[config.mk]
export PLATFORM = asap7
export DESIGN_NAME = tcam_search_ctrl
export DESIGN_NICKNAME = d
export VERILOG_FILES = /design/src/rtl/tcam_search_ctrl.sv
export SDC_FILE = /design/constraint.sdc
export NUM_CORES = 1
export LEC_CHECK = 0
export ABC_AREA = 1
export BUFFER_PORTS_ARGS = -buffer_cell BUFx4_ASAP7_75t_R
export CAP_MARGIN = 10
export CORE_UTILIZATION = 38
export CORNER = WC
export DETAILED_ROUTE_END_ITERATION = 16
export PLACE_DENSITY_LB_ADDON = 0.25
export SKIP_CTS_REPAIR_TIMING = 1
export SYNTH_ARGS = -nofsm -noshare
export SYNTH_HDL_FRONTEND = slang
export SYNTH_SLANG_ARGS = --single-unit
export TNS_END_PERCENT = 5
[constraint.sdc]
# times in ps, capacitances in fF
create_clock -name clk -period 361 [get_ports clk]
set_input_delay 0 -clock clk [delete_from_list [all_inputs] [get_ports clk]]
set_output_delay 0 -clock clk [all_outputs]
set_load 1 [all_outputs]
[src/rtl/tcam_search_ctrl.sv]
// TCAM search controller: holds ENTRIES rules with valid bits, presents them
// and a registered key to an external compare row, then qualifies the row's
// match vector against the valid bits and reports a prioritised result.
module tcam_search_ctrl #(
  parameter int WIDTH   = 8,
  parameter int ENTRIES = 8
) (
  input  logic                       clk,
  input  logic                       rst_n,
  input  logic                       wr_en,
  input  logic                       wr_inv,
  input  logic [2:0]                 wr_idx,
  input  logic [WIDTH-1:0]           wr_data,
  output logic                       wr_ready,
  input  logic                       srch_valid,
  input  logic [WIDTH-1:0]           srch_key,
  output logic                       srch_ready,
  output logic [ENTRIES*WIDTH-1:0]   rule_bus,
  output logic [WIDTH-1:0]           key_o,
  input  logic [ENTRIES-1:0]         match_i,
  output logic                       res_valid,
  input  logic                       res_ready,
  output logic                       res_hit,
  output logic [2:0]                 res_idx,
  output logic [ENTRIES-1:0]         res_vec,
  output logic [15:0]                srch_cnt,
  output logic [15:0]                hit_cnt
);

  typedef enum logic [1:0] {IDLE, APPLY, RESULT} state_t;

  state_t             state;
  logic [WIDTH-1:0]   rules [ENTRIES];
  logic [ENTRIES-1:0] valid;       // indexed by entry number
  logic [ENTRIES-1:0] valid_rev;   // valid in match_i bit order (bit 7 = entry 0)
  logic [ENTRIES-1:0] vec_next;
  logic [2:0]         idx_next;

  wire wr_accept   = (state == IDLE) && wr_en;
  wire srch_accept = (state == IDLE) && srch_valid && !wr_en;
  wire res_done    = (state == RESULT) && res_ready;

  assign wr_ready   = (state == IDLE);
  assign srch_ready = (state == IDLE) && !wr_en;
  assign res_valid  = (state == RESULT);

  // Flatten the rule store onto the compare-row bus and reverse the valid bits.
  always_comb begin
    // NOTE: every always_comb output gets a default first so no path can infer a latch.
    rule_bus  = '0;
    valid_rev = '0;
    for (int i = 0; i < ENTRIES; i++) begin
      rule_bus[WIDTH*i +: WIDTH] = rules[i];
      valid_rev[ENTRIES-1-i]     = valid[i];
    end
  end

  // Qualify the row result and pick the lowest-numbered matching entry.
  always_comb begin
    vec_next = match_i & valid_rev;
    idx_next = 3'd0;
    for (int i = ENTRIES-1; i >= 0; i--) begin
      if (vec_next[ENTRIES-1-i]) idx_next = 3'(i);
    end
  end

  // Rule store and valid bits; writes only land while idle.
  always_ff @(posedge clk or negedge rst_n) begin
    if (!rst_n) begin
      valid <= '0;
      // NOTE: the rule array is reset because rule_bus is visible at the port and must read zero.
      for (int i = 0; i < ENTRIES; i++) rules[i] <= '0;
    end else if (wr_accept) begin
      if (wr_inv) begin
        valid[wr_idx] <= 1'b0;
      end else begin
        rules[wr_idx] <= wr_data;
        valid[wr_idx] <= 1'b1;
      end
    end
  end

  // Search FSM with registered key, result and saturating counters.
  always_ff @(posedge clk or negedge rst_n) begin
    if (!rst_n) begin
      // NOTE: sequential state uses non-blocking assignments so all registers update together.
      state    <= IDLE;
      key_o    <= '0;
      res_hit  <= 1'b0;
      res_idx  <= 3'd0;
      res_vec  <= '0;
      srch_cnt <= 16'd0;
      hit_cnt  <= 16'd0;
    end else begin
      unique case (state)
        IDLE: begin
          if (srch_accept) begin
            key_o <= srch_key;
            state <= APPLY;
          end
        end
        APPLY: begin
          res_vec <= vec_next;
          res_hit <= |vec_next;
          res_idx <= idx_next;
          state   <= RESULT;
        end
        RESULT: begin
          if (res_done) begin
            if (srch_cnt != 16'hFFFF) srch_cnt <= srch_cnt + 16'd1;
            if (res_hit && hit_cnt != 16'hFFFF) hit_cnt <= hit_cnt + 16'd1;
            state <= IDLE;
          end
        end
        default: state <= IDLE;
      endcase
    end
  end

endmodule
---- Yosys cells after proc, flatten, opt, wreduce, memory -nomap -nowiden ----
Index checks and enable logic that the tools add are counted.
cells by class
  eq/ne operators ......................... 6
  reduce and logical (&&, ||, !) cells .... 16
  mux-type cells .......................... 17
  bitwise gates (word level) .............. 6
  add/subtract/negate cells ............... 2
  magnitude comparators ................... 4
operators by type and width
  kind                     count
  $bwmux W64               1
  $add A16 B1 Y16 const B  2
  $ne A16 B16 Y1 const B   2
  $demux W8 S3             1
  $mux W3                  8
  $and A8 B8 Y8            2
  $mux W8                  2
  $logic_and A1 B1 Y1      8
  $not A8 Y8               1
  $or A8 B8 Y8             1
  $reduce_or A8 Y1         1
  $pmux W2 S3              1
  $reduce_and A2 Y1        3
  $reduce_and A3 Y1        2
  $ge A4 B4 Y1 const B     1
  $lt A3 B4 Y1 const B     1
  $lt A4 B1 Y1 const B     1
  $mux W2                  2
  $ne A2 B1 Y1 const B     2
  $not A3 Y4               1
  $demux W1 S3             1
  $ge A3 B1 Y1 const B     1
  $eq A2 B1 Y1 const B     1
  $eq A2 B2 Y1 const B     1
  other kinds (4)          4
storage, ports and cells
  register bits ........................... 126
  word-level logic and storage cells ...... 67
  output and inout bits ................... 119

---- Logic depth before layout (Yosys ltp) ----
Gate-level depths: netlist of the first run.
  word-level depth ........................ 9
  gate-level depth with buffers ........... 9
  depth with buffers taken out ............ 8

---- Worst setup path before layout of the first run ----
No wires, ideal clock.
  path type ............................... register to register
  from .................................... reg state[0]
  to ...................................... reg srch_cnt[10]
  slack ................................... -42.3 ps
  path buffers ............................ 1
  cell stages (with the launch flop) ...... 9
  data required time ...................... 324.0 ps
  arrival ................................. 366.3 ps
  setup time .............................. 37.0 ps
  clock period less this slack ............ 403.3 ps
  cell sequence ........................... DFFASRHQNx1 -> INVx3 -> NOR2x2 -> NAND2x2 -> AOI21x1 -> AOI21x1 -> BUFx6f -> NAND2x1 -> OAI21x1
between the ends
  cells in the longest elaborated chain, start to end .. 3
RTL lines
  item                           line  source
  start: declaration             32    state_t state;
  start signal: assignment       87    state <= IDLE;
  start signal: assignment       99    state <= APPLY;
  start signal: assignment       106   state <= RESULT;
  $eq A2 B2 Y1 *                 n/a
  via res_valid                  21    output logic res_valid,
  $logic_and A1 B1 Y1            41    wire res_done = (state == RESULT) && res_ready;
  $reduce_and A3 Y1 (no line) *  n/a
  end signal: assignment         110   if (srch_cnt != 16'hFFFF) srch_cnt <= srch_cnt + 16'd1;
  end: declaration               26    output logic [15:0] srch_cnt,
The timed path passes the listed nets; every way through them passes the cells marked *.
A chain may end at the register's enable or synchronous reset.

---- Worst setup path after layout of the first run ----
  from .................................... reg srch_cnt[0]
  to ...................................... reg srch_cnt[7]
between the ends
  cells in the longest elaborated chain, start to end .. 2
RTL lines
  item
  branches (longest 2 deep; another with $add A16 B1 Y16)
Several ways; the timed one is not identified.

==> results of run 1 <==
final cells by class:
class / instances / area (µm²) / share of cell area, %
multi-input cells: 362 / 36.8 / 27.2
tie cells: 126 / 5.51 / 4.07
clock buffers: 19 / 3.62 / 2.67
flip-flops and latches: 126 / 47.8 / 35.3
repair buffers: 334 / 30.1 / 22.3
well taps: 114 / 3.32 / 2.46
clock inverters: 13 / 1.72 / 1.27
inverters: 143 / 6.47 / 4.78
sequential cells by signal, indices dropped and copies added (netlist names):
name / count
valid: 8
key_o: 8
res_idx: 3
state: 2
srch_cnt: 16
hit_cnt: 16
rule_bus: 64
res_hit: 1
res_vec: 8
power by group:
group	internal, mW	switching [mW]
clock network	0.179	0.151
logic	0.311	0.210
registers	0.417	0.0692
kinds of logic (layout without fill, tap and decap cells):
| kind of cell | Yosys count | count (layout) | synth area share (%) |
|---|---|---|---|
| xor gates and xnor gates | 21 | 21 | 3.65 |
| other | 1 | 126 | 0.0472 |
| and+or+nand+nor | 205 | 205 | 21.4 |
| buffers and inverters | 161 | 509 | 9.16 |
| DFF | 126 | 126 | 51.6 |
| AOI/OAI and AO/OA | 136 | 136 | 14.2 |
per-stage QoR:
step	power [mW]	hold slack, ps	utilization, %	instance area, µm²
after global routing	1.39	2.36	56.6	135
after floorplan	0.765	-28.2	-	98.1
after detailed placement	0.999	30.9	51.1	122
after CTS	1.33	-104	53.3	128
after global placement	0.997	30.9	51.1	122
final	1.34	6.96	56.6	135
worst max-delay path by stage:
stage                           start           end  slack [ps]  cells after the start
after detailed placement     state[0]    hit_cnt[7]         -19                      9
after floorplan              state[0]  srch_cnt[10]         -42                      8
final                     srch_cnt[0]   srch_cnt[7]         -21                      8
after CTS                    state[0]    hit_cnt[7]         -22                      9
after global routing      srch_cnt[0]   srch_cnt[7]         -34                      8
after global placement       state[0]    hit_cnt[7]         -13                      9
worst max-delay path: stages (launching register included):
cell	delay (ps)
DFFASRHQNx1	100
NOR2x2	31
NAND2x2	32
NOR2x2	26
NAND3x1	23
AOI21x1	33
BUFx6f	45
BUFx2	38
OAI21x1	18
cells in the final DEF, fill, tap and decap left out, drive strengths merged, types with 3 or more instances in the layout:
master,count
NAND2,49
XOR2,20
OAI21,24
BUF,353
NOR2,123
DFFASRHQN,126
NAND3,7
AO21,93
TIEHI,126
OA21,3
INV,154
AOI21,14
AND3,11
AND2,10
NOR3,3
routing by layer:
metal	track usage (%)	part of all wire, %	wire length (µm)
M7	0	0	0
M6	0	0	0
M5	2.59	4.0	81
M4	3.27	8.7	176
M3	14.0	48	962
M2	17.9	40	800
==> flow_summary.yaml, run 1 <==
power:
  max-vdd-ir-drop_mv: 3.32
  power.density_nw_per_um2: 9890
  power.leakage_nw: 1490
synth:
  synth_cell_type_count: 30
  syn_area_um2: 92.6
  yosysTopAreaCell: "DFFASRHQNx1"
  async_flop_share_pct: 100
  synth_ff_type: "DFFASRHQNx1"
  synthCells: 650
  synth_warnings: 1
  synthTopCellsByArea: "DFFASRHQNx1 52%, NOR2x1 10%, AO21x1 8.8%, INVx1 6.1%, NAND2x1 4.3%"
  synth_most_common_cell: "INVx1"
  synth_top_cell_area_share_pct: 51.6
  syn_avg_cell_area_um2: 0.143
  synth_common_cells: "130 x INVx1, 126 x DFFASRHQNx1, 110 x NOR2x1"
  ys_seq_area_share_pct: 51.6
  yosys_register_bits: 126
die:
  start_util_pct: 38.7
  core-area_um2: 239
  dieHeight_um: 17.6
  fp-row-count: 57
  die_w_um: 17.6
  die_area_um2: 310
  ios: 152
min_path:
  hold_class: "in -> reg"
  min_path_cells: 6
  worstHoldStart: "match_i[6]"
  holdPathEnd: "res_idx[0]"
routing:
  dr.pass1.iters: 3
  drt_iter0_markers: 100
  drc: 0
  wl_per_cell_um: 1.63
  vias: 6955
  postRouteAntennaNets: 0
  viasPerCell: 5.62
  routed_wl_um: 2020
setup_path:
  critPathCaptureType: "register"
  r2r-end: "srch_cnt[7]"
  cp-start-kind: "register"
  worstSetupPathType: "reg -> reg"
  worst_r2r_path_depth: 8
  critical_path_required_ps: 449
  critPathArrivalTime_ps: 470
  timing.rr.start: "srch_cnt[0]"
  r2r_setup_slack_ps: -21
  cp_max_fo: 11
timing:
  slew_headroom_pct: 61.1
  setup_viol_count_final: 88
  period_needed_ps: 382
  setup_tns_ps: -1094
  period_share_pct: 106
  rsz0062_at_grt: "yes"
  hold_viol: 0
  layout_setup_ws_ps: -21.2
  max_freq_mhz: 2620
  slew_violations: 0
  finClkSkew_ps: 8.41
  worst_slew_pin_slew_ps: 124
cells_and_area:
  nFillCells: 1316
  instances_no_fill: 1237
  nNetsFinal: 1143
  antennaDiodeCount: 0
  area_delta_synth_final_pct: 46.2
  drive_gt1_share_pct: 38.8
placed_design:
  gp_congestion: 0.535
  dp_slack_ps: -19.1
  portBuffers: 151
  dp.cells: 1110
  hpwl_um: 1460
cts:
  cts_tree: "done"
  cts-root-buf: "BUFx4"
  clk_pin_slew_ps: 23
  clock_latency_ps: 123
  cts_buffers: 17
  cts_buffer_depth: 2
  cts_max_level: 4
  cts.sinks: 126
global_routing:
  grt_overflow: 0
  grt_pass1_vias: 6037
  grt_pass1_wl_um: 2970
  grt_usage_pct: 7.61
  grt_max_degree: 47
run_status:
  status: "complete, but fails checks"
  failed_checks: "setup timing"
run:
  cap_violations: 0
No activity file was read; power rests on OpenSTA's default activity.
==> run 2, diff against run 1 <==
--- a/config.mk
+++ b/config.mk
@@ -11,7 +11,6 @@
 export CORE_UTILIZATION = 38
 export CORNER = WC
 export DETAILED_ROUTE_END_ITERATION = 16
-export PLACE_DENSITY_LB_ADDON = 0.25
 export SKIP_CTS_REPAIR_TIMING = 1
 export SYNTH_ARGS = -nofsm -noshare
 export SYNTH_HDL_FRONTEND = slang
==> flow_summary.yaml, run 2 (synthesis results as in run 1) <==
power:
  power.share.sequential_pct: 35.6
  power.leakage_nw: 1530
  combPwrFrac_pct: 38.6
  power.net_switching_mw: 0.419
  internal_power_mw: 0.943
  power.density_nw_per_um2: 10000
  max-vdd-ir-drop_mv: 3.59
  clkPwrFrac_pct: 25.9
  switching_share_pct: 30.7
global_routing:
  grt_max_degree: 44
  grt_usage_pct: 7.62
  grt_pass1_wl_um: 2980
  grt_overflow: 0
  grt_pass1_vias: 6143
timing:
  period_needed_ps: 379
  worst_slew_pin_slew_ps: 219
  hold_viol: 0
  layout_setup_ws_ps: -18.5
  period_share_pct: 105
  finClkSkew_ps: 7.80
  slew_violations: 0
  rsz0062_at_grt: "yes"
  max_freq_mhz: 2640
  setup_viol_count_final: 99
  slew_headroom_pct: 31.6
  setup_tns_ps: -868
cells_and_area:
  final_cell_mix: "162 x BUFx2, 151 x BUFx4, 128 x INVx1"
  drive_gt1_share_pct: 39.2
  antennaDiodeCount: 0
  mostFrequentLayoutCell: "BUFx2"
  area_delta_synth_final_pct: 46.9
  nFillCells: 1311
  largest_reg_flops: 64
  nNetsFinal: 1146
  finish.utilization_pct: 56.8
  final_cell_area_um2: 136
die:
  core-area_um2: 239
  dieHeight_um: 17.6
  start_util_pct: 38.7
  die_w_um: 17.6
  fp-row-count: 57
  die_area_um2: 310
  ios: 152
routing:
  postRouteAntennaNets: 0
  wl_m3_um: 935
  drc: 0
  wl_m4_um: 186
  viasPerCell: 5.57
  wl_m2_um: 772
  wl_per_cell_um: 1.59
  drt_iter0_markers: 148
  dr.pass1.iters: 3
  routed_wl_um: 1970
  highest_layer: "M5"
  vias: 6911
setup_path:
  cp-start-kind: "register"
  critPathCaptureType: "register"
  worstSetupPathType: "reg -> reg"
  cp_max_fo: 10
  critPathArrivalTime_ps: 468
  critical_path_required_ps: 449
placed_design:
  gp_congestion: 0.537
  hpwl_um: 1460
  portBuffers: 151
  placed_area_um2: 122
cts:
  cts_tree: "done"
  cts-root-buf: "BUFx4"
  cts_buffer_depth: 2
  clock_latency_ps: 121
  cts.sinks: 126
  cts_max_level: 4
  cts_buffers: 17
  clk_pin_slew_ps: 22
run:
  cap_violations: 0
run_status:
  failed_checks: "setup timing"
  status: "complete, but fails checks"
min_path:
  hold_class: "in -> reg"
-- run 2: changes by cell type in the layout (fill, tap and decap cells not counted), sizes merged --
cell     previous run  this run
INV               154       152
BUF               353       360
CKINVDC             2         0
-- run 2: power by group through the flow --
stage	registers [mW]	logic, mW	clock network (mW)
floorplan	0.489	0.276	0
global placement	0.489	0.507	0
detailed placement	0.489	0.510	0
CTS	0.485	0.512	0.358
global route	0.491	0.555	0.369
finish	0.485	0.526	0.353
-- run 2: stage by stage --
| stage | instances | worst slack [ps] | power (mW) | hold slack, ps |
|---|---|---|---|---|
| 3_3_place_gp | 1108 | -14.1 | 0.997 | 20.1 |
| 4_1_cts | 1140 | -23.5 | 1.35 | -116 |
| 3_5_place_dp | 1108 | -18.8 | 0.999 | 19.5 |
| 5_1_grt | 1240 | -29.4 | 1.41 | 3.29 |
| 2_1_floorplan | 775 | -42.3 | 0.765 | -28.2 |
| 6_report | 1240 | -18.5 | 1.36 | 5.84 |
-- run 2: worst paths after layout --
check | cells past startpoint | slack [ps] | start | end
max in group asynchronous | 6 | 165 | rst_n | rule_bus[43]
worst min-delay path | 5 | 6 | wr_inv | valid[2]
worst min register to register | 1 | 85 | srch_cnt[15] | srch_cnt[15]
worst max register to register | 7 | -18 | state[1] | rule_bus[11]
worst max-delay path | 7 | -18 | state[1] | rule_bus[11]
min in group asynchronous | 5 | 15 | rst_n | hit_cnt[9]
-- run 2: final cells by class --
class | instances | area, µm² | area share [%]
Inverter | 143 | 6.49 | 4.77
Clock buffer | 23 | 4.51 | 3.31
Clock inverter | 9 | 0.875 | 0.643
Tap cell | 114 | 3.32 | 2.44
Multi-Input combinational cell | 362 | 36.8 | 27.1
Tie cell | 126 | 5.51 | 4.05
Timing Repair Buffer | 337 | 30.8 | 22.6
Sequential cell | 126 | 47.8 | 35.1
-- run 2: critical path, cell delays in order (launching register included) --
cell         delay [ps]
DFFASRHQNx1         116
AND3x1               41
BUFx6f               37
NAND3x1              38
NOR2x2               29
BUFx6f               38
NOR2x1               18
AO21x1               25
-- run 2: metal layers --
metal  up-vias  global-route usage, %
M3         321                   14.4
M4          80                   3.66
M6           0                      0
M5           0                   2.38
M1        2757                      -
M7           -                      0
M2        3753                   17.4
==> run 3, diff against run 2 <==
==> constraint.sdc (replaced) <==
# times in ps, capacitances in fF
create_clock -name clk -period 361 [get_ports clk]
set_input_delay 0 -clock clk [delete_from_list [all_inputs] [get_ports clk]]
set_output_delay 0 -clock clk [all_outputs]
set_load 0.5 [all_outputs]
==> flow_summary.yaml, run 3 (synthesis results as in run 1) <==
routing:
  postRouteAntennaNets: 0
  drc: 0
  routed_wl_um: 2020
  dr.pass1.iters: 3
  vias: 6995
  drt_iter0_markers: 148
  viasPerCell: 5.61
  wl_per_cell_um: 1.62
run_status:
  status: "complete, but fails checks"
  failed_checks: "setup timing"
die:
  fp-row-count: 57
  core-area_um2: 239
  die_area_um2: 310
  start_util_pct: 38.7
  dieHeight_um: 17.6
  ios: 152
  die_w_um: 17.6
power:
  finalPower_mw: 1.34
  power.density_nw_per_um2: 9790
  max-vdd-ir-drop_mv: 3.24
  power.leakage_nw: 1530
setup_path:
  critPathArrivalTime_ps: 467
  critPathCaptureType: "register"
  cp_max_fo: 3
  critical_path_required_ps: 450
  worstSetupPathType: "reg -> reg"
  cp-start-kind: "register"
cts:
  clock_latency_ps: 124
  cts-root-buf: "BUFx4"
  clk_pin_slew_ps: 24
  cts_max_level: 4
  cts.sinks: 126
  cts_buffer_depth: 2
  cts_buffers: 17
  cts_tree: "done"
cells_and_area:
  area_delta_synth_final_pct: 47.3
  final_cell_mix: "166 x BUFx2, 151 x BUFx4, 129 x INVx1"
  drive_gt1_share_pct: 39.0
  nNetsFinal: 1152
  largest_reg_flops: 64
  antennaDiodeCount: 0
  instances_no_fill: 1246
  mostFrequentLayoutCell: "BUFx2"
timing:
  hold-worst-slack_ps: 4.30
  slew_headroom_pct: 63.0
  period_needed_ps: 378
  layout_setup_ws_ps: -17.2
  slew_violations: 0
  period_share_pct: 105
  worst_slew_pin_slew_ps: 118
  hold_viol: 0
  finClkSkew_ps: 9.14
  setup_viol_count_final: 93
  rsz0062_at_grt: "yes"
  max_freq_mhz: 2640
placed_design:
  dp.cells: 1100
  hpwl_um: 1450
  gp_congestion: 0.540
  portBuffers: 151
global_routing:
  grt_pass1_vias: 6120
  grt_usage_pct: 7.75
  grt_max_degree: 51
  grt_pass1_wl_um: 3040
  grt_overflow: 0
run:
  cap_violations: 0
min_path:
  hold_class: "in -> reg"
run 3: changes by cell type in the layout (fill, tap and decap cells not counted), sizes merged:
cell and change:
INV +1, BUF +3, CKINVDC +2
run 3: layout make-up:
cell class | instances | area [µm²]
well taps | 114 | 3.32
multi-input cells | 362 | 36.5
clock buffers | 20 | 3.95
tie cells | 126 | 5.51
clock inverters | 12 | 1.65
repair buffers | 343 | 31.3
fillers | 1298 | 103
inverters | 143 | 6.47
flip-flops and latches | 126 | 47.8
run 3: through the flow:
stage          TNS (ps)  cell area, µm²  setup WS [ps]  util [%]
3_3_place_gp       -232             122          -11.1      50.9
2_1_floorplan     -1783            98.1          -39.6         -
4_1_cts            -766             127          -16.4      53.2
6_report           -915             136          -17.2      57.0
5_1_grt           -2082             136          -31.0      57.0
3_5_place_dp       -349             122          -9.03      50.9
run 3: routing by layer:
metal  part of all wire [%]  vias to the layer above  wire length (µm)  track usage, %
M1                        -                     2771                 -               -
M2                       39                     3793               792            17.8
M3                       48                      343               977            14.3
M4                      8.7                       88               176            3.45
M5                      3.7                        0                75            2.83
M6                        0                        0                 0               0
M7                        0                        -                 0               0
run 3: worst paths after layout:
path | endpoint | startpoint | cells after the start | slack [ps]
setup / recovery | hit_cnt[13] | state[0] | 10 | -17
hold / removal | srch_cnt[13] | res_ready | 6 | 4
setup reg to reg | hit_cnt[13] | state[0] | 10 | -17
hold reg to reg | srch_cnt[15] | srch_cnt[15] | 1 | 79
max in group asynchronous | rule_bus[42] | rst_n | 7 | 211
min in group asynchronous | rule_bus[21] | rst_n | 6 | 19
run 3: critical path: stages (launching register included):
cell	delay, ps
DFFASRHQNx1	107
INVx3	23
NOR2x2	22
NAND2x2	24
NOR2x2	22
INVx2	15
AOI21x1	36
BUFx6f	39
BUFx6f	23
AOI21x1	14
NOR2x1	16
run 3: where the power goes:
part           switching [mW]  internal [mW]
registers              0.0680          0.417
clock network           0.150          0.195
logic                   0.192          0.313
